$ cat config.mk
export PLATFORM = ihp-sg13g2
export DESIGN_NAME = rx_destripe
export DESIGN_NICKNAME = d
export VERILOG_FILES = /design/src/rtl/rx_destripe_pkg.sv /design/src/rtl/rx_destripe_serie_paralelo.sv /design/src/rtl/rx_destripe.sv
export SDC_FILE = /design/constraint.sdc
export NUM_CORES = 1
export LEC_CHECK = 0
export ABC_AREA = 0
export BUFFER_PORTS_ARGS = -buffer_cell sg13g2_buf_4
export CAP_MARGIN = 20
export CELL_PAD_IN_SITES_DETAIL_PLACEMENT = 0
export CELL_PAD_IN_SITES_GLOBAL_PLACEMENT = 2
export CORE_ASPECT_RATIO = 0.7
export CORE_UTILIZATION = 25
export DETAILED_ROUTE_END_ITERATION = 8
export PLACE_DENSITY = 0.62
export SYNTH_ARGS = -nofsm -noshare
export SYNTH_HDL_FRONTEND = slang
export SYNTH_SLANG_ARGS = --single-unit
$ cat constraint.sdc
create_clock -name clk -period 1.55 [get_ports clk]
set_input_delay 0.2325 -clock clk [delete_from_list [all_inputs] [get_ports clk]]
set_output_delay 0.2325 -clock clk [all_outputs]
set_load 0.005 [all_outputs]
$ cat src/rtl/rx_destripe_pkg.sv
// Shared constants and types for the four-lane receive destriper.
package rx_destripe_pkg;

    // Alignment/control symbol carried on every lane at the same time.
    localparam logic [7:0] COM_DEFAULT = 8'hBC;

    // Number of serial lanes. Lane k carries stream bytes 4n+k.
    localparam int NUM_LANES = 4;

    // Bit position inside the current byte while locked (8 bits per byte).
    localparam int PHASE_W = 3;

    // Emission step counter. Idle at 0, otherwise steps 1..7 after a capture.
    localparam int EMIT_W = 3;

    typedef enum logic {
        SEARCH = 1'b0,
        LOCKED = 1'b1
    } state_e;

endpackage

$ cat src/rtl/rx_destripe_serie_paralelo.sv
// One lane deserializer: an MSB-first 8-bit shift register plus a COM detector.
module serie_paralelo
    import rx_destripe_pkg::*;
#(
    parameter logic [7:0] COM = COM_DEFAULT
) (
    input  logic       clk,
    input  logic       reset,
    input  logic       lane_in,
    output logic [7:0] sr,
    output logic       match
);

    logic [7:0] sr_d;
    logic [7:0] sr_q;

    // New bit enters at the LSB, so the first bit of a byte ends up in bit 7.
    always_comb begin
        sr_d = {sr_q[6:0], lane_in};
    end

    // Shift every cycle, whether or not the receiver is aligned.
    always_ff @(posedge clk) begin
        if (reset) begin
            sr_q <= '0;
        end else begin
            sr_q <= sr_d;
        end
    end

    assign sr    = sr_q;
    assign match = (sr_q == COM);

endmodule

$ cat src/rtl/rx_destripe.sv
// Four-lane destriper: aligns on a simultaneous COM on all lanes, then
// captures one byte per lane every 8 cycles and replays them in lane order.
// Output strobe: valid is a single-cycle pulse per byte; there is no ready,
// the consumer must take data_out/ctrl in every cycle where valid is high.
module rx_destripe
    import rx_destripe_pkg::*;
#(
    parameter logic [7:0] COM = COM_DEFAULT
) (
    input  logic       clk,
    input  logic       reset,
    input  logic       L0,
    input  logic       L1,
    input  logic       L2,
    input  logic       L3,
    output logic [7:0] data_out,
    output logic       valid,
    output logic       ctrl,
    output logic       locked,
    output logic       align_err
);

    logic [NUM_LANES-1:0] lane_bits;
    logic [7:0]           sr [NUM_LANES];
    logic [NUM_LANES-1:0] match;

    assign lane_bits = {L3, L2, L1, L0};

    for (genvar gi = 0; gi < NUM_LANES; gi++) begin : g_lane
        serie_paralelo #(.COM(COM)) u_sp (
            .clk     (clk),
            .reset   (reset),
            .lane_in (lane_bits[gi]),
            .sr      (sr[gi]),
            .match   (match[gi])
        );
    end

    state_e              state_q, state_d;
    logic [PHASE_W-1:0]  phase_q, phase_d;
    logic [EMIT_W-1:0]   emit_cnt_q, emit_cnt_d;
    logic [7:0]          hold_q [NUM_LANES];
    logic [7:0]          hold_d [NUM_LANES];
    logic [7:0]          data_out_q, data_out_d;
    logic                valid_q, valid_d;
    logic                ctrl_q, ctrl_d;
    logic                align_err_q, align_err_d;
    logic                capture;
    logic                all_com;
    logic                no_com;

    assign all_com = &match;
    assign no_com  = (match == '0);

    // Alignment FSM, phase counter, group capture and the lane-order replay.
    always_comb begin
        state_d     = state_q;
        phase_d     = phase_q;
        emit_cnt_d  = emit_cnt_q;
        data_out_d  = data_out_q;
        valid_d     = 1'b0;
        ctrl_d      = 1'b0;
        align_err_d = 1'b0;
        capture     = 1'b0;
        for (int k = 0; k < NUM_LANES; k++) begin
            hold_d[k] = hold_q[k];
        end

        // Lane 0 goes out straight from sr at the capture edge; lanes 1..3
        // follow from the hold registers on even steps 2, 4, 6.
        if (emit_cnt_q != '0) begin
            emit_cnt_d = emit_cnt_q + 3'd1;
            if (!emit_cnt_q[0]) begin
                data_out_d = hold_q[emit_cnt_q[2:1]];
                valid_d    = 1'b1;
                ctrl_d     = (hold_q[emit_cnt_q[2:1]] == COM);
            end
        end

        case (state_q)
            SEARCH: begin
                phase_d = '0;
                if (all_com) begin
                    state_d = LOCKED;
                    phase_d = 3'd1;
                    capture = 1'b1;
                end else if (!no_com) begin
                    align_err_d = 1'b1;
                end
            end
            LOCKED: begin
                phase_d = phase_q + 3'd1;
                if (phase_q == '0) begin
                    if (all_com || no_com) begin
                        capture = 1'b1;
                    end else begin
                        // Lanes disagree about COM: drop the group and realign.
                        align_err_d = 1'b1;
                        state_d     = SEARCH;
                        phase_d     = '0;
                    end
                end
            end
            default: begin
                state_d = SEARCH;
                phase_d = '0;
            end
        endcase

        if (capture) begin
            for (int k = 0; k < NUM_LANES; k++) begin
                hold_d[k] = sr[k];
            end
            data_out_d = sr[0];
            valid_d    = 1'b1;
            ctrl_d     = match[0];
            emit_cnt_d = 3'd1;
        end
    end

    // State and output registers; reset drops any partial group.
    always_ff @(posedge clk) begin
        if (reset) begin
            state_q     <= SEARCH;
            phase_q     <= '0;
            emit_cnt_q  <= '0;
            data_out_q  <= '0;
            valid_q     <= 1'b0;
            ctrl_q      <= 1'b0;
            align_err_q <= 1'b0;
            for (int k = 0; k < NUM_LANES; k++) begin
                hold_q[k] <= '0;
            end
        end else begin
            state_q     <= state_d;
            phase_q     <= phase_d;
            emit_cnt_q  <= emit_cnt_d;
            data_out_q  <= data_out_d;
            valid_q     <= valid_d;
            ctrl_q      <= ctrl_d;
            align_err_q <= align_err_d;
            for (int k = 0; k < NUM_LANES; k++) begin
                hold_q[k] <= hold_d[k];
            end
        end
    end

    assign data_out  = data_out_q;
    assign valid     = valid_q;
    assign ctrl      = ctrl_q;
    assign align_err = align_err_q;
    assign locked    = (state_q == LOCKED);

endmodule

$ cat ihp-sg13g2_excerpts/config.mk
# From ihp-sg13g2/config.mk (excerpt)
# A value set with ?= is a default, which the design's own settings replace.
export DONT_USE_CELLS += \
sg13g2_lgcp_1 \
sg13g2_sighold \
sg13g2_slgcp_1 \
sg13g2_dfrbp_2
export CORE_MARGIN ?= 17.5
export PLACE_DENSITY ?= 0.65
export MIN_ROUTING_LAYER    ?= Metal2
export MAX_ROUTING_LAYER    ?= Metal5
$ cat ihp-sg13g2_excerpts/tech.lef
# From ihp-sg13g2/lef/sg13g2_tech.lef (excerpt)
LAYER Metal1
  TYPE ROUTING ;
  DIRECTION HORIZONTAL ;
  PITCH 0.42 ;
  WIDTH 0.16 ;
END Metal1
LAYER Metal2
  TYPE ROUTING ;
  DIRECTION VERTICAL ;
  PITCH 0.48 ;
  WIDTH 0.20 ;
END Metal2
LAYER Metal3
  TYPE ROUTING ;
  DIRECTION HORIZONTAL ;
  PITCH 0.42 ;
  WIDTH 0.20 ;
END Metal3
LAYER Metal4
  TYPE ROUTING ;
  DIRECTION VERTICAL ;
  PITCH 0.48 ;
  WIDTH 0.20 ;
END Metal4
LAYER Metal5
  TYPE ROUTING ;
  DIRECTION HORIZONTAL ;
  PITCH 0.42 ;
  WIDTH 0.20 ;
END Metal5
# From ihp-sg13g2/lef/sg13g2_stdcell.lef (excerpt)
SITE CoreSite
  CLASS CORE ;
  SIZE 0.48 BY 3.78 ;
END CoreSite
$ cat ihp-sg13g2_excerpts/setRC.tcl
# From ihp-sg13g2/setRC.tcl (excerpt)
# Resistance in kohm and capacitance in pF, per um of wire. Final timing uses extracted values instead.
set_layer_rc -layer Metal2 -resistance 2.53519E-03 -capacitance 1.69121E-04
set_layer_rc -layer Metal3 -resistance 1.54329E-03 -capacitance 1.82832E-04
set_layer_rc -layer Metal4 -resistance 6.31424E-04 -capacitance 1.66454E-04
set_layer_rc -layer Metal5 -resistance 6.84051E-04 -capacitance 8.57431E-05
set_wire_rc -signal -resistance 2.07259E-03 -capacitance 1.73072E-04
set_wire_rc -clock -resistance 2.48603E-03 -capacitance 1.44812E-04
$ cat ihp-sg13g2_excerpts/cells.lib
/* An excerpt, not the whole library; the values are those that the flow read. Cells: for some kinds
   of gate, the type with the most instances after synthesis (run 1). It also covers part of the
   worst setup path after synthesis (run 1). Some of that path's arcs have their delay table, with
   only the index points near the path's slews and loads. Where several tables fit an arc's edges,
   the slowest sets its delay; tables that set no delay on this path are left out. Everything else
   is left out. */
/* ihp-sg13g2/lib/sg13g2_stdcell_typ_1p20V_25C.lib */
library (sg13g2_stdcell_typ_1p20V_25C) {
  delay_model : table_lookup;
  capacitive_load_unit (1,pf);
  leakage_power_unit : "1pW";
  time_unit : "1ns";
  voltage_unit : "1V";
  input_threshold_pct_fall : 50;
  input_threshold_pct_rise : 50;
  nom_temperature : 25;
  nom_voltage : 1.2;
  output_threshold_pct_fall : 50;
  output_threshold_pct_rise : 50;
  slew_lower_threshold_pct_fall : 20;
  slew_lower_threshold_pct_rise : 20;
  slew_upper_threshold_pct_fall : 80;
  slew_upper_threshold_pct_rise : 80;
  operating_conditions (sg13g2_stdcell_typ_1p20V_25C) {
    process : 1;
    temperature : 25;
    voltage : 1.2;
  }
  lu_table_template (TIMING_DELAY_7x7ds1) {
    variable_1 : input_net_transition;
    variable_2 : total_output_net_capacitance;
  }
  cell (sg13g2_a22oi_1) {
    area : 10.8486;
    pin (Y) {
      direction : "output";
      function : "!((A1*A2)+(B1*B2))";
      max_capacitance : 0.3;
      timing () {
        related_pin : "A2";
        timing_sense : negative_unate;
        timing_type : combinational;
        when : "(A1 * B1)";
        cell_fall (TIMING_DELAY_7x7ds1) {
          index_1 ("0.0186, 0.0966");
          index_2 ("0.001, 0.0234");
          values ( \
            "0.0483823, 0.143352", \
            "0.0785711, 0.180684" \
          );
        }
      }
    }
    pin (A1) {
      direction : "input";
      capacitance : 0.00310361;
    }
    pin (A2) {
      direction : "input";
      capacitance : 0.00309569;
    }
    pin (B1) {
      direction : "input";
      capacitance : 0.00303787;
    }
    pin (B2) {
      direction : "input";
      capacitance : 0.00301539;
    }
  }
  cell (sg13g2_and4_2) {
    area : 16.3296;
    pin (X) {
      direction : "output";
      function : "(A*B*C*D)";
      max_capacitance : 0.6;
      timing () {
        related_pin : "A";
        timing_sense : positive_unate;
        timing_type : combinational;
        cell_rise (TIMING_DELAY_7x7ds1) {
          index_1 ("0.0966, 0.174");
          index_2 ("0.001, 0.0468");
          values ( \
            "0.174226, 0.273951", \
            "0.202519, 0.303009" \
          );
        }
      }
    }
    pin (A) {
      direction : "input";
      capacitance : 0.00237367;
    }
    pin (B) {
      direction : "input";
      capacitance : 0.00249258;
    }
    pin (C) {
      direction : "input";
      capacitance : 0.00249039;
    }
    pin (D) {
      direction : "input";
      capacitance : 0.0024971;
    }
  }
  cell (sg13g2_buf_16) {
    area : 45.36;
    pin (X) {
      direction : "output";
      function : "A";
      max_capacitance : 4.8;
      timing () {
        related_pin : "A";
        timing_sense : positive_unate;
        timing_type : combinational;
        cell_fall (TIMING_DELAY_7x7ds1) {
          index_1 ("0.0186, 0.0966");
          index_2 ("0.001, 0.3744");
          values ( \
            "0.0631229, 0.12956", \
            "0.100157, 0.167888" \
          );
        }
      }
    }
    pin (A) {
      direction : "input";
      capacitance : 0.0170499;
    }
  }
  cell (sg13g2_dfrbpq_1) {
    area : 48.9888;
    cell_leakage_power : 510.516;
    pin (Q) {
      direction : "output";
      function : "IQ";
      max_capacitance : 0.3;
      timing () {
        related_pin : "CLK";
        timing_sense : non_unate;
        timing_type : rising_edge;
        cell_rise (TIMING_DELAY_7x7ds1) {
          index_1 ("0.0186, 0.0966");
          index_2 ("0.001, 0.0234, 0.039");
          values ( \
            "0.156312, 0.221556, 0.264872", \
            "0.193883, 0.259702, 0.303134" \
          );
        }
      }
    }
    pin (CLK) {
      direction : "input";
      capacitance : 0.00276968;
    }
    pin (D) {
      direction : "input";
      capacitance : 0.00141962;
    }
    pin (RESET_B) {
      direction : "input";
      capacitance : 0.00508666;
    }
    ff (IQ,IQN) {
      clear : "RESET_B'";
      clocked_on : "CLK";
      next_state : "D";
    }
  }
  cell (sg13g2_mux2_1) {
    area : 18.144;
    pin (X) {
      direction : "output";
      function : "(!S*A0)+(S*A1)";
      max_capacitance : 0.3;
      timing () {
        related_pin : "S";
        timing_sense : negative_unate;
        timing_type : combinational;
        when : "(A0 * !A1)";
        cell_rise (TIMING_DELAY_7x7ds1) {
          index_1 ("0.0186, 0.0966");
          index_2 ("0.001, 0.0234");
          values ( \
            "0.115562, 0.184804", \
            "0.148863, 0.218209" \
          );
        }
      }
    }
    pin (A0) {
      direction : "input";
      capacitance : 0.00278055;
    }
    pin (A1) {
      direction : "input";
      capacitance : 0.00288461;
    }
    pin (S) {
      direction : "input";
      capacitance : 0.00505031;
    }
  }
  cell (sg13g2_nand2_1) {
    area : 7.2576;
    cell_leakage_power : 81.2456;
    pin (Y) {
      direction : "output";
      function : "!(A*B)";
      max_capacitance : 0.3;
    }
    pin (A) {
      direction : "input";
      capacitance : 0.00288593;
    }
    pin (B) {
      direction : "input";
      capacitance : 0.00297812;
    }
  }
  cell (sg13g2_nand4_1) {
    area : 10.8864;
    pin (Y) {
      direction : "output";
      function : "!(A*B*C*D)";
      max_capacitance : 0.3;
      timing () {
        related_pin : "D";
        timing_sense : negative_unate;
        timing_type : combinational;
        cell_fall (TIMING_DELAY_7x7ds1) {
          index_1 ("0.0186, 0.0966");
          index_2 ("0.001, 0.0234, 0.039");
          values ( \
            "0.0829563, 0.26089, 0.383439", \
            "0.108794, 0.289985, 0.412895" \
          );
        }
      }
    }
    pin (A) {
      direction : "input";
      capacitance : 0.00287103;
    }
    pin (B) {
      direction : "input";
      capacitance : 0.00301034;
    }
    pin (C) {
      direction : "input";
      capacitance : 0.00302907;
    }
    pin (D) {
      direction : "input";
      capacitance : 0.00299934;
    }
  }
  cell (sg13g2_nor2b_1) {
    area : 9.072;
    cell_leakage_power : 130.258;
    pin (Y) {
      direction : "output";
      function : "!(A+!B_N)";
      max_capacitance : 0.3;
      timing () {
        related_pin : "B_N";
        timing_sense : positive_unate;
        timing_type : combinational;
        cell_rise (TIMING_DELAY_7x7ds1) {
          index_1 ("0.0186, 0.0966");
          index_2 ("0.001, 0.0234");
          values ( \
            "0.0718906, 0.203199", \
            "0.105429, 0.236985" \
          );
        }
      }
    }
    pin (A) {
      direction : "input";
      capacitance : 0.00292348;
    }
    pin (B_N) {
      direction : "input";
      capacitance : 0.00226593;
    }
  }
}
### Word level (Yosys, flattened, before mapping)

Memories as Yosys holds them, arrays and structs flattened. A register that Yosys moved wholly into a read port is not among the register bits.
Cells that the tools add are included.

| cells by class | value |
|---|---|
| $add $sub $neg | 2 |
| multipliers | 0 |
| div/mod/pow operators | 0 |
| $lt $le $gt $ge | 0 |
| equality and inequality tests | 7 |
| shift-type cells | 0 |
| multiplexer cells | 36 |
| bitwise operators | 5 |
| reductions and logical operators | 9 |

Operator list:

| operator | number |
|---|---|
| 8-bit 2-to-1 mux | 7 |
| 8-bit equality test (second input constant) | 5 |
| 32-bit 2-to-1 mux | 1 |
| 1-bit 2-to-1 mux | 20 |
| 3-bit by 1-bit adder with 3-bit output (second input constant) | 2 |
| 3-bit 2-to-1 mux | 2 |
| 1-bit one-hot mux with 2 select lines | 3 |
| 3-bit one-hot mux with 2 select lines | 1 |
| 4-bit zero test | 1 |
| 2-bit 2-to-1 mux | 2 |
| 1-bit OR | 4 |
| 2-bit AND reduction | 2 |
| 4-bit AND reduction | 1 |
| 3-bit zero test | 1 |
| 3-bit nonzero test | 1 |
| 2-bit by 1-bit != test with 1-bit output (second input constant) | 1 |
| 2-bit nonzero test | 1 |
| 2-bit OR reduction | 1 |
| 1-bit logical OR | 1 |
| 1-bit != test (second input constant) | 1 |
| 1-bit NOT | 1 |

| storage, ports and cells | value |
|---|---|
| register bits | 50 |
| bits in latches | 0 |
| RAM bits | 32 |
| bits in read-only memories | 0 |
| input port bits | 6 |
| output and inout port bits | 12 |
| logic and storage cells | 72 |
| memories | 1 |

Memory list:

| name | depth | bits a word | rd ports | clocked after memory_dff | wr ports | RTL line | text |
|---|---|---|---|---|---|---|---|
| hold_q | 4 | 8 | 1 | 1 | 4 | rx_destripe.sv:42 | `logic [7:0] hold_q [NUM_LANES];` |

### Longest topological paths before layout

Gate-level depths: netlist (run 1).

| depth | value |
|---|---|
| word-level depth | 9 |
| depth in mapped cells | 8 |

### Cells and area by module

Synthesis (run 1) repeated with hierarchy kept, for this count alone.

| unflattened totals | value |
|---|---|
| cell total of the unflattened synthesis | 296 |
| area, all modules | 6566.3 um^2 |

Modules (own cells, without submodules):

| module | times used | cells an instance | area each (um^2) | sequential area each (um^2) |
|---|---|---|---|---|
| rx_destripe | 1 | 208 | 4461.6 | 2547.4 |
| serie_paralelo | 4 | 22 | 526.2 | 391.9 |

### Least setup slack after synthesis (run 1)

Ideal clock, no wire load.

| timing path | value |
|---|---|
| path kind | register -> register |
| start point | register g_lane[0].u_sp.sr_q[5] |
| end point | memory hold_q[1][0] |
| library setup time | 0.124 ns |
| data arrival time | 1.176 ns |
| slack | 0.250 ns |
| stages on the path, launching flop included | 9 |
| path through | dfrbpq_1 -> nand4_1 -> nor4_2 -> and4_2 -> a22oi_1 -> buf_8 -> buf_16 -> mux2_1 -> nor2b_1 |

RTL lines:

| item | RTL line | text |
|---|---|---|
| from (decl) | rx_destripe_serie_paralelo.sv:15 | `logic [7:0] sr_q;` |
| from (signal assigned) | rx_destripe_serie_paralelo.sv:27 | `sr_q <= sr_d;` |
| to (decl) | rx_destripe.sv:42 |  |

### Worst setup path after layout (run 1)

| timing path | value |
|---|---|
| start point | register g_lane[1].u_sp.sr_q[4] |
| end point | register data_out_q[5], in the netlist data_out[5] |

| on the way | value |
|---|---|
| cells in the longest elaborated chain, start to end | 8 |
| elaborated cells between the ends (all ways) | 12 |
| classes of those cells | eq/ne (2); mux (5); reduce/logical (5) |

Ends and longest elaborated chain:

| item | RTL line | text |
|---|---|---|
| from (decl) | rx_destripe_serie_paralelo.sv:15 |  |
| from (signal assigned) | rx_destripe_serie_paralelo.sv:27 |  |
| 8-bit equality test * | rx_destripe_serie_paralelo.sv:32 | `assign match = (sr_q == COM);` |
| 4-bit AND reduction / 4-bit zero test (equally long branches) | rx_destripe.sv:52, rx_destripe.sv:53 |  |
| 1-bit logical OR | rx_destripe.sv:94 | `if (all_com \|\| no_com) begin` |
| 1-bit 2-to-1 mux | rx_destripe.sv:94 |  |
| 1-bit 2-to-1 mux | rx_destripe.sv:93 | `if (phase_q == '0) begin` |
| 1-bit one-hot mux with 2 select lines * | rx_destripe.sv:80 | `case (state_q)` |
| 2-bit by 1-bit != test with 1-bit output (no source line) / 2-bit nonzero test (equally long branches) | - |  |
| 2-bit AND reduction (no source line) | - |  |
| to (signal assigned) | rx_destripe.sv:138 | `data_out_q <= data_out_d;` |
| to (decl) | rx_destripe.sv:44 | `logic [7:0] data_out_q, data_out_d;` |

Mark *: on every way between the ends. The rest lies on a longest branch, timed or not.
A chain may end at the register's enable or synchronous reset.

### Cells and area after synthesis (run 1), for the excerpt's cell types

Cells by type:

| cell type | number | area of all instances (um^2) |
|---|---|---|
| dfrbpq_1 | 84 | 4115.1 |
| nor2b_1 | 34 | 308.4 |
| nand2_1 | 34 | 246.8 |
| mux2_1 | 21 | 381.0 |
| nand4_1 | 2 | 21.8 |
| buf_16 | 1 | 45.4 |
| and4_2 | 1 | 16.3 |
| a22oi_1 | 1 | 10.8 |
| types not in the excerpt (19) | 136 | 1417.0 |
| all cells | 314 | 6562.6 |

### Cell delays on the worst setup path before layout (run 1)

Ideal clock, no wire load.

| start of the path | value |
|---|---|
| path kind | register -> register |
| clock arrival at the launching flip-flop | 0.0000 ns |

Arc by arc:

| cell type | arc | edge in and out | input slew (ns) | fanout | load (pF) | arc delay (ns) |
|---|---|---|---|---|---|---|
| dfrbpq_1 | CLK->Q | rise->rise | 0.0000 | 2 | 0.0060 | 0.1620 |
| nand4_1 | D->Y | rise->fall | 0.0365 | 1 | 0.0056 | 0.1259 |
| nor4_2 | C->Y | fall->rise | 0.1013 | 3 | 0.0082 | 0.1600 |
| and4_2 | A->X | rise->rise | 0.1364 | 5 | 0.0153 | 0.2200 |
| a22oi_1 | A2->Y | rise->fall | 0.0675 | 1 | 0.0084 | 0.1003 |
| buf_8 | A->X | fall->fall | 0.1049 | 10 | 0.0628 | 0.1251 |
| buf_16 | A->X | fall->fall | 0.0412 | 10 | 0.0418 | 0.0812 |
| mux2_1 | S->X | fall->rise | 0.0245 | 1 | 0.0023 | 0.1221 |
| nor2b_1 | B_N->Y | rise->rise | 0.0299 | 1 | 0.0014 | 0.0792 |

| at the end point | value |
|---|---|
| data arrival time | 1.1758 ns |
| required time | 1.4256 ns |
| slack | 0.2498 ns |

==> results.md, run 1 <==
- Violated checks: fanout limit
- Clock-pin slew on the worst setup and hold paths: 0.03 ns
- Row count: 35
- Fmax: 690 MHz
- Clk buf depth: 2
- Post-Syn Area: 0.00656 mm2
- Hold Path Depth: 2
- WL final: 11200 um
- Synth-to-Final Area Change: 29.7%
- Initial antenna violation count: 0
- DRC viols: 0
- Worst Reg-to-Reg Cells: 8
- H-tree levels: 4
- Worst clock skew: 0.0153 ns
- Seq cells post-synth: 84
- Most frequent cells in the layout: 84 x tiehi, 81 x dfrbpq_1, 34 x nand2_1, 34 x nor2b_1, 33 x inv_1
- GRT Total Usage: 4.16%
- Setup crit end kind: flip-flop
- Num CTS Buffers: 17
- Critical path class: flip-flop to flip-flop
- Top_reg_cell synth: dfrbpq_1
- XOR/XNOR Fraction of Synth Area: 0.885%
- Largest family of logic cells by synthesized area: simple AND/OR/NAND/NOR gates
- Number of global-route vias before repair: 2600
- Critical path data required time: 1.72 ns
- Final ANT Viol Nets: 0
- Arr. time, crit path: 1.62 ns
- Initial core utilization: 25.7%
- Peak VDD IR: 0.0148 V
- Core area: 0.0255 mm2
- Gr ovfl total: 0
- Share of cells above drive strength 1: 12.6%
- TritonRoute pass-1 iters: 3
- TritonCTS sink count: 84
- Well Taps: 0
- Mux cell area share after synthesis: 10.5%
- Worst slew pin tran: 0.245 ns
- CP cell instances: nand2_1 > nor4_2 > and4_2 > a22oi_1 > buf_4 > buf_2 > or2_1 > a21oi_2
- # diodes: 0
- Worst Hold Class: input pin to flip-flop
- Status: complete, but fails checks
- I/O pin count: 18
- Simple-Gate Fraction of Synth Area: 16.1%
- Period utilization: 93.5%
- Worst hold slack: 0.0868 ns
- Post-layout power: 5.30 mW
- Yosys cell types: 27
- Global-route wire length before repair: 17400 um
- Commonest non-fill, non-tap cell in the layout: tiehi
- Die area: 0.0390 mm2
- Final Hold Viols: 0
- CP peak stage delay: 0.26 ns
- Final net count: 466
- CTS tree: built
- Gpl congestion: 0.448
- Largest net degree at the start of global routing: 17
- Leak: 1100 nW
- Max-cap violation count: 0
- Die width: 229 um
- Hpwl dp: 8740 um
- Final min period: 1.45 ns
- Sequential share of the synthesized area: 62.7%
- Wire per inst: 23.8 um
- Die height: 171 um
- Rel. slew slack: 90.2%
- CP startpoint kind: flip-flop
- Highest-delay cell along the critical path: and4_2
- Crit-path max FO: 6
- Clock root buffer: buf_8
- Vias per Instance: 4.91
- Max-slew violations: 0
- PD cells: 623 mW/mm2
- Mean Syn Cell Area: 20.9 um2
- Pins over their fanout limit: 1
- Number of DRC markers in iteration 0: 51
- Clock Latency Late Sink: 0.30 ns
- Final setup viols: 0
- Vias after detailed routing: 2306
- Post-synthesis compound-gate area fraction: 5.03%
- Number of buffers added on ports: 17
- Synth Instances: 314
- Yosys warnings: 1
- RSZ-0062 raised after global routing: yes
-- layer usage --
| metal | GRT usage [%] | up-vias | wire (um) |
|---|---|---|---|
| Metal5 | 0 | - | 0 |
| Metal4 | 0 | 0 | 0 |
| Metal3 | 8.02 | 0 | 5720 |
| Metal2 | 8.60 | 977 | 5460 |
| Metal1 | - | 1329 | - |
-- worst max-delay path: cells and delay by family, from the launching register on --
kind | cells | cell delay (ns)
compound gates | 2 | 0.18
buf+inv | 2 | 0.22
flops | 1 | 0.21
simple gates | 4 | 0.71
-- timing repair --
item                       CTS  global route
setup buffers                0             5
pin swaps                    0             5
hold buffers                 0             0
resized for setup            2            14
setup endpoints to repair   27            36
-- worst paths after layout --
kind / start / end / slack (ns)
max: g_lane[1].u_sp.sr[4] / data_out[5] / 0.10
min: reset / g_lane[0].u_sp.sr[7] / 0.09
max reg2reg: g_lane[1].u_sp.sr[4] / data_out[5] / 0.10
min reg2reg: g_lane[0].u_sp.sr[4] / g_lane[0].u_sp.sr[5] / 0.28
-- flip-flops by register name, indices dropped and copies added, names as in the netlist, named ones only --
name,count
phase_q,3
hold_q,32
align_err,1
data_out,8
emit_cnt_q,3
ctrl,1
locked,1
g_lane.u_sp.sr,32
valid,1
-- cells by family after synthesis --
family                    Yosys count
muxes                              29
xor gates and xnor gates            4
other                               1
AOI/OAI and AO/OA                  35
buffers and inverters              37
DFF                                84
and+or+nand+nor                   124
-- final cells by class --
class                      count  area (um2)
fill                        1670       17000
sequential                    84        4120
multi-input combinational    192        2200
clock buffer                  17         749
timing repair buffer          60         653
tie                           84         610
inverter                      21         114
clock inverter                12        65.3
-- per-stage QoR --
step	setup WS [ns]	cell area, um2	cells	utilization [%]	TNS, ns
after floorplan	0.250	7170	397	-	0
after global placement	-0.0290	7550	436	29.6	-0.172
after detailed placement	-0.0641	7550	436	29.6	-0.439
after CTS	0.0302	8380	465	32.8	0
after global routing	-0.0300	8510	470	33.3	-0.123
final	0.100	8510	470	33.3	0
-- cells in the mapped netlist (all sizes together), types with 2 or more instances --
library cell	number	area [um2]
nand2	34	247
xor2	2	29.0
buf	16	194
nor2b	34	308
a221oi	2	29.0
dfrbpq	84	4120
mux4	8	305
nand4	2	21.8
mux2	21	381
a21oi	18	163
nand2b	13	118
o21ai	14	127
nor4	6	76.2
nor2	23	167
and2	2	18.1
inv	21	114
or2	7	63.5
xnor2	2	29.0
-- power by group --
part | internal [mW] | switching [mW] | total (mW)
combinational | 0.0229 | 0.0528 | 0.0757
sequential | 2.95 | 0.00565 | 2.96
clock | 1.57 | 0.700 | 2.27
Power figures use the tool's default switching activity.
==> run 2: changes to the inputs <==
--- a/config.mk
+++ b/config.mk
@@ -13,6 +13,7 @@
 export CORE_ASPECT_RATIO = 0.7
 export CORE_UTILIZATION = 25
 export DETAILED_ROUTE_END_ITERATION = 8
+export GPL_TIMING_DRIVEN = 0
 export PLACE_DENSITY = 0.62
 export SYNTH_ARGS = -nofsm -noshare
 export SYNTH_HDL_FRONTEND = slang
==> run 2 against run 1 <==
Compared with the run above: the flow still finishes with violations (fanout limit); via count rose by 2.3%; critical path depth is 2 higher; total power up 0.80%; critical endpoint is now hold_q[1][2]; largest cell class unchanged.
==> results.md, run 2 (same netlist as run 1, synthesis figures left out) <==
- Largest net degree at the start of global routing: 17
- Hpwl dp: 9390 um
- RSZ-0062 raised after global routing: yes
- Setup TNS: 0 ns
- CTS tree: built
- Initial core utilization: 25.7%
- Setup crit end kind: flip-flop
- Worst clock skew: 0.00736 ns
- Most frequent cells in the layout: 84 x tiehi, 78 x dfrbpq_1, 34 x nand2_1, 33 x inv_1, 33 x nor2b_1
- PD cells: 615 mW/mm2
- DRC viols: 0
- Final setup viols: 0
- Pins over their fanout limit: 1
- Reg-to-Reg End: hold_q[1][2]
- Clk buf depth: 2
- # diodes: 0
- H-tree levels: 4
- Clock Latency Late Sink: 0.30 ns
- Die width: 229 um
- Highest-delay cell along the critical path: and4_2
- CP peak stage delay: 0.24 ns
- Global-route wire length before repair: 18700 um
- Wire per inst: 25.6 um
- Final setup margin: 0.00944 ns
- Status: complete, but fails checks
- R2R Setup Slk: 0.009 ns
- Final ANT Viol Nets: 0
- Peak VDD IR: 0.00733 V
- Final Non-Filler Cells: 474
- Gr ovfl total: 0
- Initial antenna violation count: 0
- Final min period: 1.54 ns
- I/O pin count: 18
- Worst Reg-to-Reg Cells: 10
- Arr. time, crit path: 1.71 ns
- TritonCTS sink count: 84
- Dpl cells: 428
- Hold_buf cts: 0
- Vias per Instance: 4.98
- Fmax: 649 MHz
- WL final: 12200 um
- Number of DRC markers in iteration 0: 66
- Hold Path Depth: 2
- Hold endpoint: g_lane[0].u_sp.sr[0]
- Share of cells above drive strength 1: 14.6%
- Worst slew pin tran: 0.287 ns
- Violated checks: fanout limit
- Clock-pin slew on the worst setup and hold paths: 0.03 ns
- Clock root buffer: buf_8
- Fin util: 34.0%
- Critical path class: flip-flop to flip-flop
- Die height: 171 um
- Period utilization: 99.4%
- Worst Hold Class: input pin to flip-flop
- CP startpoint kind: flip-flop
- Vias after detailed routing: 2359
- Final net count: 470
- Rel. slew slack: 88.5%
- Die area: 0.0390 mm2
- Gpl congestion: 0.449
- Core area: 0.0255 mm2
- GRT Total Usage: 4.51%
- Final Hold Viols: 0
- Final Instance Area: 0.00869 mm2
- DR WL Metal4: 10 um
- Critical path data required time: 1.72 ns
- TritonRoute pass-1 iters: 4
- Max-cap violation count: 0
- Metal3 Routed Length: 6220 um
- Setup WS pre-CTS: -0.600 ns
- DRT Metal2 WL: 5930 um
- Commonest non-fill, non-tap cell in the layout: tiehi
- Number of global-route vias before repair: 2633
- Num CTS Buffers: 17
- Crit-path max FO: 8
- Post-DP Area: 0.00751 mm2
- Origin of the worst min-delay path: L0
- Reg2Reg Launch Point: g_lane[3].u_sp.sr[0]
- Most Frequent Cell on Critical Path: buf_16
- Number of buffers added on ports: 17
- Row count: 35
- CP cell instances: or2_1 > nor4_2 > and4_2 > a22oi_1 > buf_8 > buf_16 > buf_16 > buf_16 > mux2_1 > nor2b_2
- Well Taps: 0
- Leak: 1100 nW
- Max-slew violations: 0
- Synth-to-Final Area Change: 32.4%
-- run 2: cell types whose count changed in the layout (fill, tap and decap cells not counted), moves of 2 or more --
cell,delta
a21oi_2,+3
a21oi_1,-3
buf_4,-2
nand2b_2,-2
buf_16,+3
dfrbpq_1,-3
buf_8,+2
nand2b_1,+2
dfrbpq_2,+3
buf_2,+2
-- run 2: critical path: cells and delay by family (launching register included) --
kind                   cells  cell delay [ns]
multiplexers               1             0.13
AND/OR/NAND/NOR            4             0.67
buffers and inverters      4             0.32
AO/OA/AOI/OAI              1             0.10
flip-flops                 1             0.18
-- run 2: where the power goes --
group          internal [mW]  total [mW]  switching [mW]
Sequential              2.95        2.96         0.00658
Clock                   1.57        2.30           0.735
Combinational         0.0246      0.0807          0.0560
-- run 2: worst max path at each step --
stage	startpoint	end	slack, ns	cells past startpoint
6_report	g_lane[3].u_sp.sr[0]	hold_q[1][2]	0.009	10
5_1_grt	g_lane[2].u_sp.sr[6]	hold_q[1][2]	-0.11	11
4_1_cts	g_lane[1].u_sp.sr[6]	hold_q[1][2]	-0.01	10
3_5_place_dp	g_lane[2].u_sp.sr[7]	hold_q[1][2]	-0.60	10
3_3_place_gp	g_lane[2].u_sp.sr[7]	ctrl	-0.22	7
2_1_floorplan	g_lane[0].u_sp.sr[5]	hold_q[1][0]	0.25	8
-- run 2: area by class of cell --
class	count	area (um2)
inverter	21	114
tie	84	610
fill	1626	16800
multi-input combinational	192	2210
clock buffer	17	749
sequential	84	4130
timing repair buffer	48	624
buffer	16	194
clock inverter	12	65.3
-- run 2: per-stage QoR --
step / power, mW / hold slack [ns]
global placement: 3.06 / 0.275
CTS: 5.38 / 0.0691
floorplan: 3.03 / 0.262
finish: 5.34 / 0.0851
detailed placement: 3.06 / 0.274
global route: 5.49 / 0.0550
-- run 2: per-layer routing --
layer	GRT usage (%)	share of wire (%)	vias to the layer above
Metal1	-	-	1337
Metal2	9.68	49	1018
Metal3	8.44	51	4
Metal4	0	0.082	0
Metal5	0	0	-
-- run 2: what timing repair did --
| action | 4_1_cts | 5_1_grt |
|---|---|---|
| setup endpoints to repair | 44 | 38 |
| pin swaps | 8 | 7 |
| endpoints found under the hold margin | 0 | 0 |
| resized for setup | 22 | 15 |
| setup buffers | 10 | 7 |
==> run 3: changes to the inputs <==
--- a/config.mk
+++ b/config.mk
@@ -12,9 +12,11 @@
 export CELL_PAD_IN_SITES_GLOBAL_PLACEMENT = 2
 export CORE_ASPECT_RATIO = 0.7
 export CORE_UTILIZATION = 25
+export CTS_CLUSTER_DIAMETER = 50
 export DETAILED_ROUTE_END_ITERATION = 8
 export GPL_TIMING_DRIVEN = 0
 export PLACE_DENSITY = 0.62
+export REMOVE_ABC_BUFFERS = 1
 export SYNTH_ARGS = -nofsm -noshare
 export SYNTH_HDL_FRONTEND = slang
 export SYNTH_SLANG_ARGS = --single-unit
==> run 3 against run 2 <==
Compared with the run above: critical path type unchanged; highest routed layer unchanged; hold slack improved by 0.00067 ns; first-iteration DRC count is 50% higher; fmax is 3.6% lower; critical path depth shrank 1; setup slack worse by 0.058 ns; the run ends with fanout limit, setup timing unresolved.
==> results.md, run 3 (same netlist as run 1, synthesis figures left out) <==
- Gr ovfl total: 0
- Dpl cells: 420
- Vias after detailed routing: 2295
- Initial antenna violation count: 0
- Worst hold slack: 0.0858 ns
- Global-route wire length before repair: 17000 um
- Post-layout power: 5.31 mW
- TritonCTS sink count: 84
- Most Frequent Cell on Critical Path: buf_16
- Share of cells above drive strength 1: 13.4%
- # diodes: 0
- Clock-pin slew on the worst setup and hold paths: 0.03 ns
- Worst clock skew: 0.00651 ns
- Final Hold Viols: 0
- Pins over their fanout limit: 1
- CP peak stage delay: 0.28 ns
- CP cell instances: nand2b_1 > nor4_1 > and4_2 > a22oi_1 > buf_4 > buf_16 > buf_16 > mux2_1 > nor2b_1
- Worst slew pin tran: 0.453 ns
- Clock Latency Late Sink: 0.30 ns
- Commonest non-fill, non-tap cell in the layout: tiehi
- Wire per inst: 22.7 um
- Violated checks: fanout limit, setup timing
- CP top delay family: simple AND/OR/NAND/NOR gates
- Clock root buffer: buf_8
- Die area: 0.0390 mm2
- Hpwl dp: 7970 um
- PD cells: 617 mW/mm2
- Max-cap violation count: 0
- Worst Hold Class: input pin to flip-flop
- Highest-delay cell along the critical path: nor4_1
- Number of global-route vias before repair: 2530
- R2R Setup Slk: -0.05 ns
- Final ANT Viol Nets: 0
- H-tree levels: 4
- Setup crit end kind: flip-flop
- Critical path class: flip-flop to flip-flop
- Rel. slew slack: 81.9%
- Internal Power: 4.54 mW
- Setup WS pre-CTS: -0.406 ns
- GRT Total Usage: 4.04%
- Row count: 35
- DRC viols: 0
- Largest net degree at the start of global routing: 17
- Clock Power Share: 42.9%
- Core area: 0.0255 mm2
- Sequential power share: 55.8%
- Synth-to-Final Area Change: 31.0%
- CTS tree: built
- Clk buf depth: 2
- Most frequent cells in the layout: 84 x tiehi, 80 x dfrbpq_1, 34 x nand2_1, 33 x inv_1, 32 x nor2b_1
- Status: complete, but fails checks
- Filler Cells Inserted: 1633
- Critical path data required time: 1.72 ns
- Fin util: 33.7%
- Crit-path max FO: 7
- Final min period: 1.60 ns
- Vias per Instance: 4.87
- Die height: 171 um
- Leak: 1110 nW
- WL final: 10700 um
- Number of buffers added on ports: 17
- Period utilization: 103%
- Final setup viols: 11
- Peak VDD IR: 0.00781 V
- Arr. time, crit path: 1.77 ns
- Fmax: 626 MHz
- Sw frac: 14.4%
- Well Taps: 0
- Buf+Inv Stages, Crit Path: 3
- Die width: 229 um
- P_sw: 0.765 mW
- Num CTS Buffers: 17
- I/O pin count: 18
- RSZ-0062 raised after global routing: yes
- Final net count: 467
- CP startpoint kind: flip-flop
- Final setup margin: -0.0486 ns
- TritonRoute pass-1 iters: 4
- Final Non-Filler Cells: 471
- Initial core utilization: 25.7%
- Max-slew violations: 0
- Power share of the combinational group: 1.4%
- Gpl congestion: 0.449
- Number of DRC markers in iteration 0: 99
[run 3: cell count changes in the layout (fill, tap and decap cells not counted), sizes merged]
| cell | previous run | this run |
|---|---|---|
| buf | 81 | 78 |
[run 3: final cells by class]
type	count	area, um2	share of cell area, %
multi-input combinational	192	2190	25.5
clock inverter	12	65.3	0.759
inverter	21	114	1.33
tie	84	610	7.09
timing repair buffer	61	746	8.67
sequential	84	4120	47.9
clock buffer	17	749	8.71
[run 3: power groups by stage]
stage               Sequential [mW]  Clock [mW]  Combinational, mW
detailed placement             2.99           0             0.0705
global route                   2.96        2.42             0.0850
global placement               2.99           0             0.0624
finish                         2.96        2.27             0.0729
CTS                            2.96        2.34             0.0711
floorplan                      2.98           0             0.0356
[run 3: metrics by stage]
stage               cell area [um2]  setup TNS, ns
global placement               7220         -46.90
floorplan                      6970         -11.73
CTS                            8430              0
detailed placement             7380          -6.34
finish                         8600         -0.295
global route                   8600          -2.96
[run 3: routing by layer]
metal	wire length [um]	vias to the layer above	part of all wire (%)	GRT usage, %
Metal3	5320	28	50	7.32
Metal5	0	-	0	0
Metal4	132	0	1.2	0
Metal2	5260	926	49	8.97
Metal1	-	1341	-	-
[run 3: final timing paths]
path                              from                   end  depth (start not counted)
hold reg to reg   g_lane[1].u_sp.sr[4]  g_lane[1].u_sp.sr[5]                          1
setup reg to reg  g_lane[2].u_sp.sr[1]          hold_q[2][1]                          9
hold / removal                      L0  g_lane[0].u_sp.sr[0]                          2
setup / recovery  g_lane[2].u_sp.sr[1]          hold_q[2][1]                          9
[run 3: what timing repair did]
item	in CTS	in global routing
setup buffers	27	2
setup endpoints to repair	45	42
hold buffers	0	0
resized for setup	15	24
pin swaps	3	3
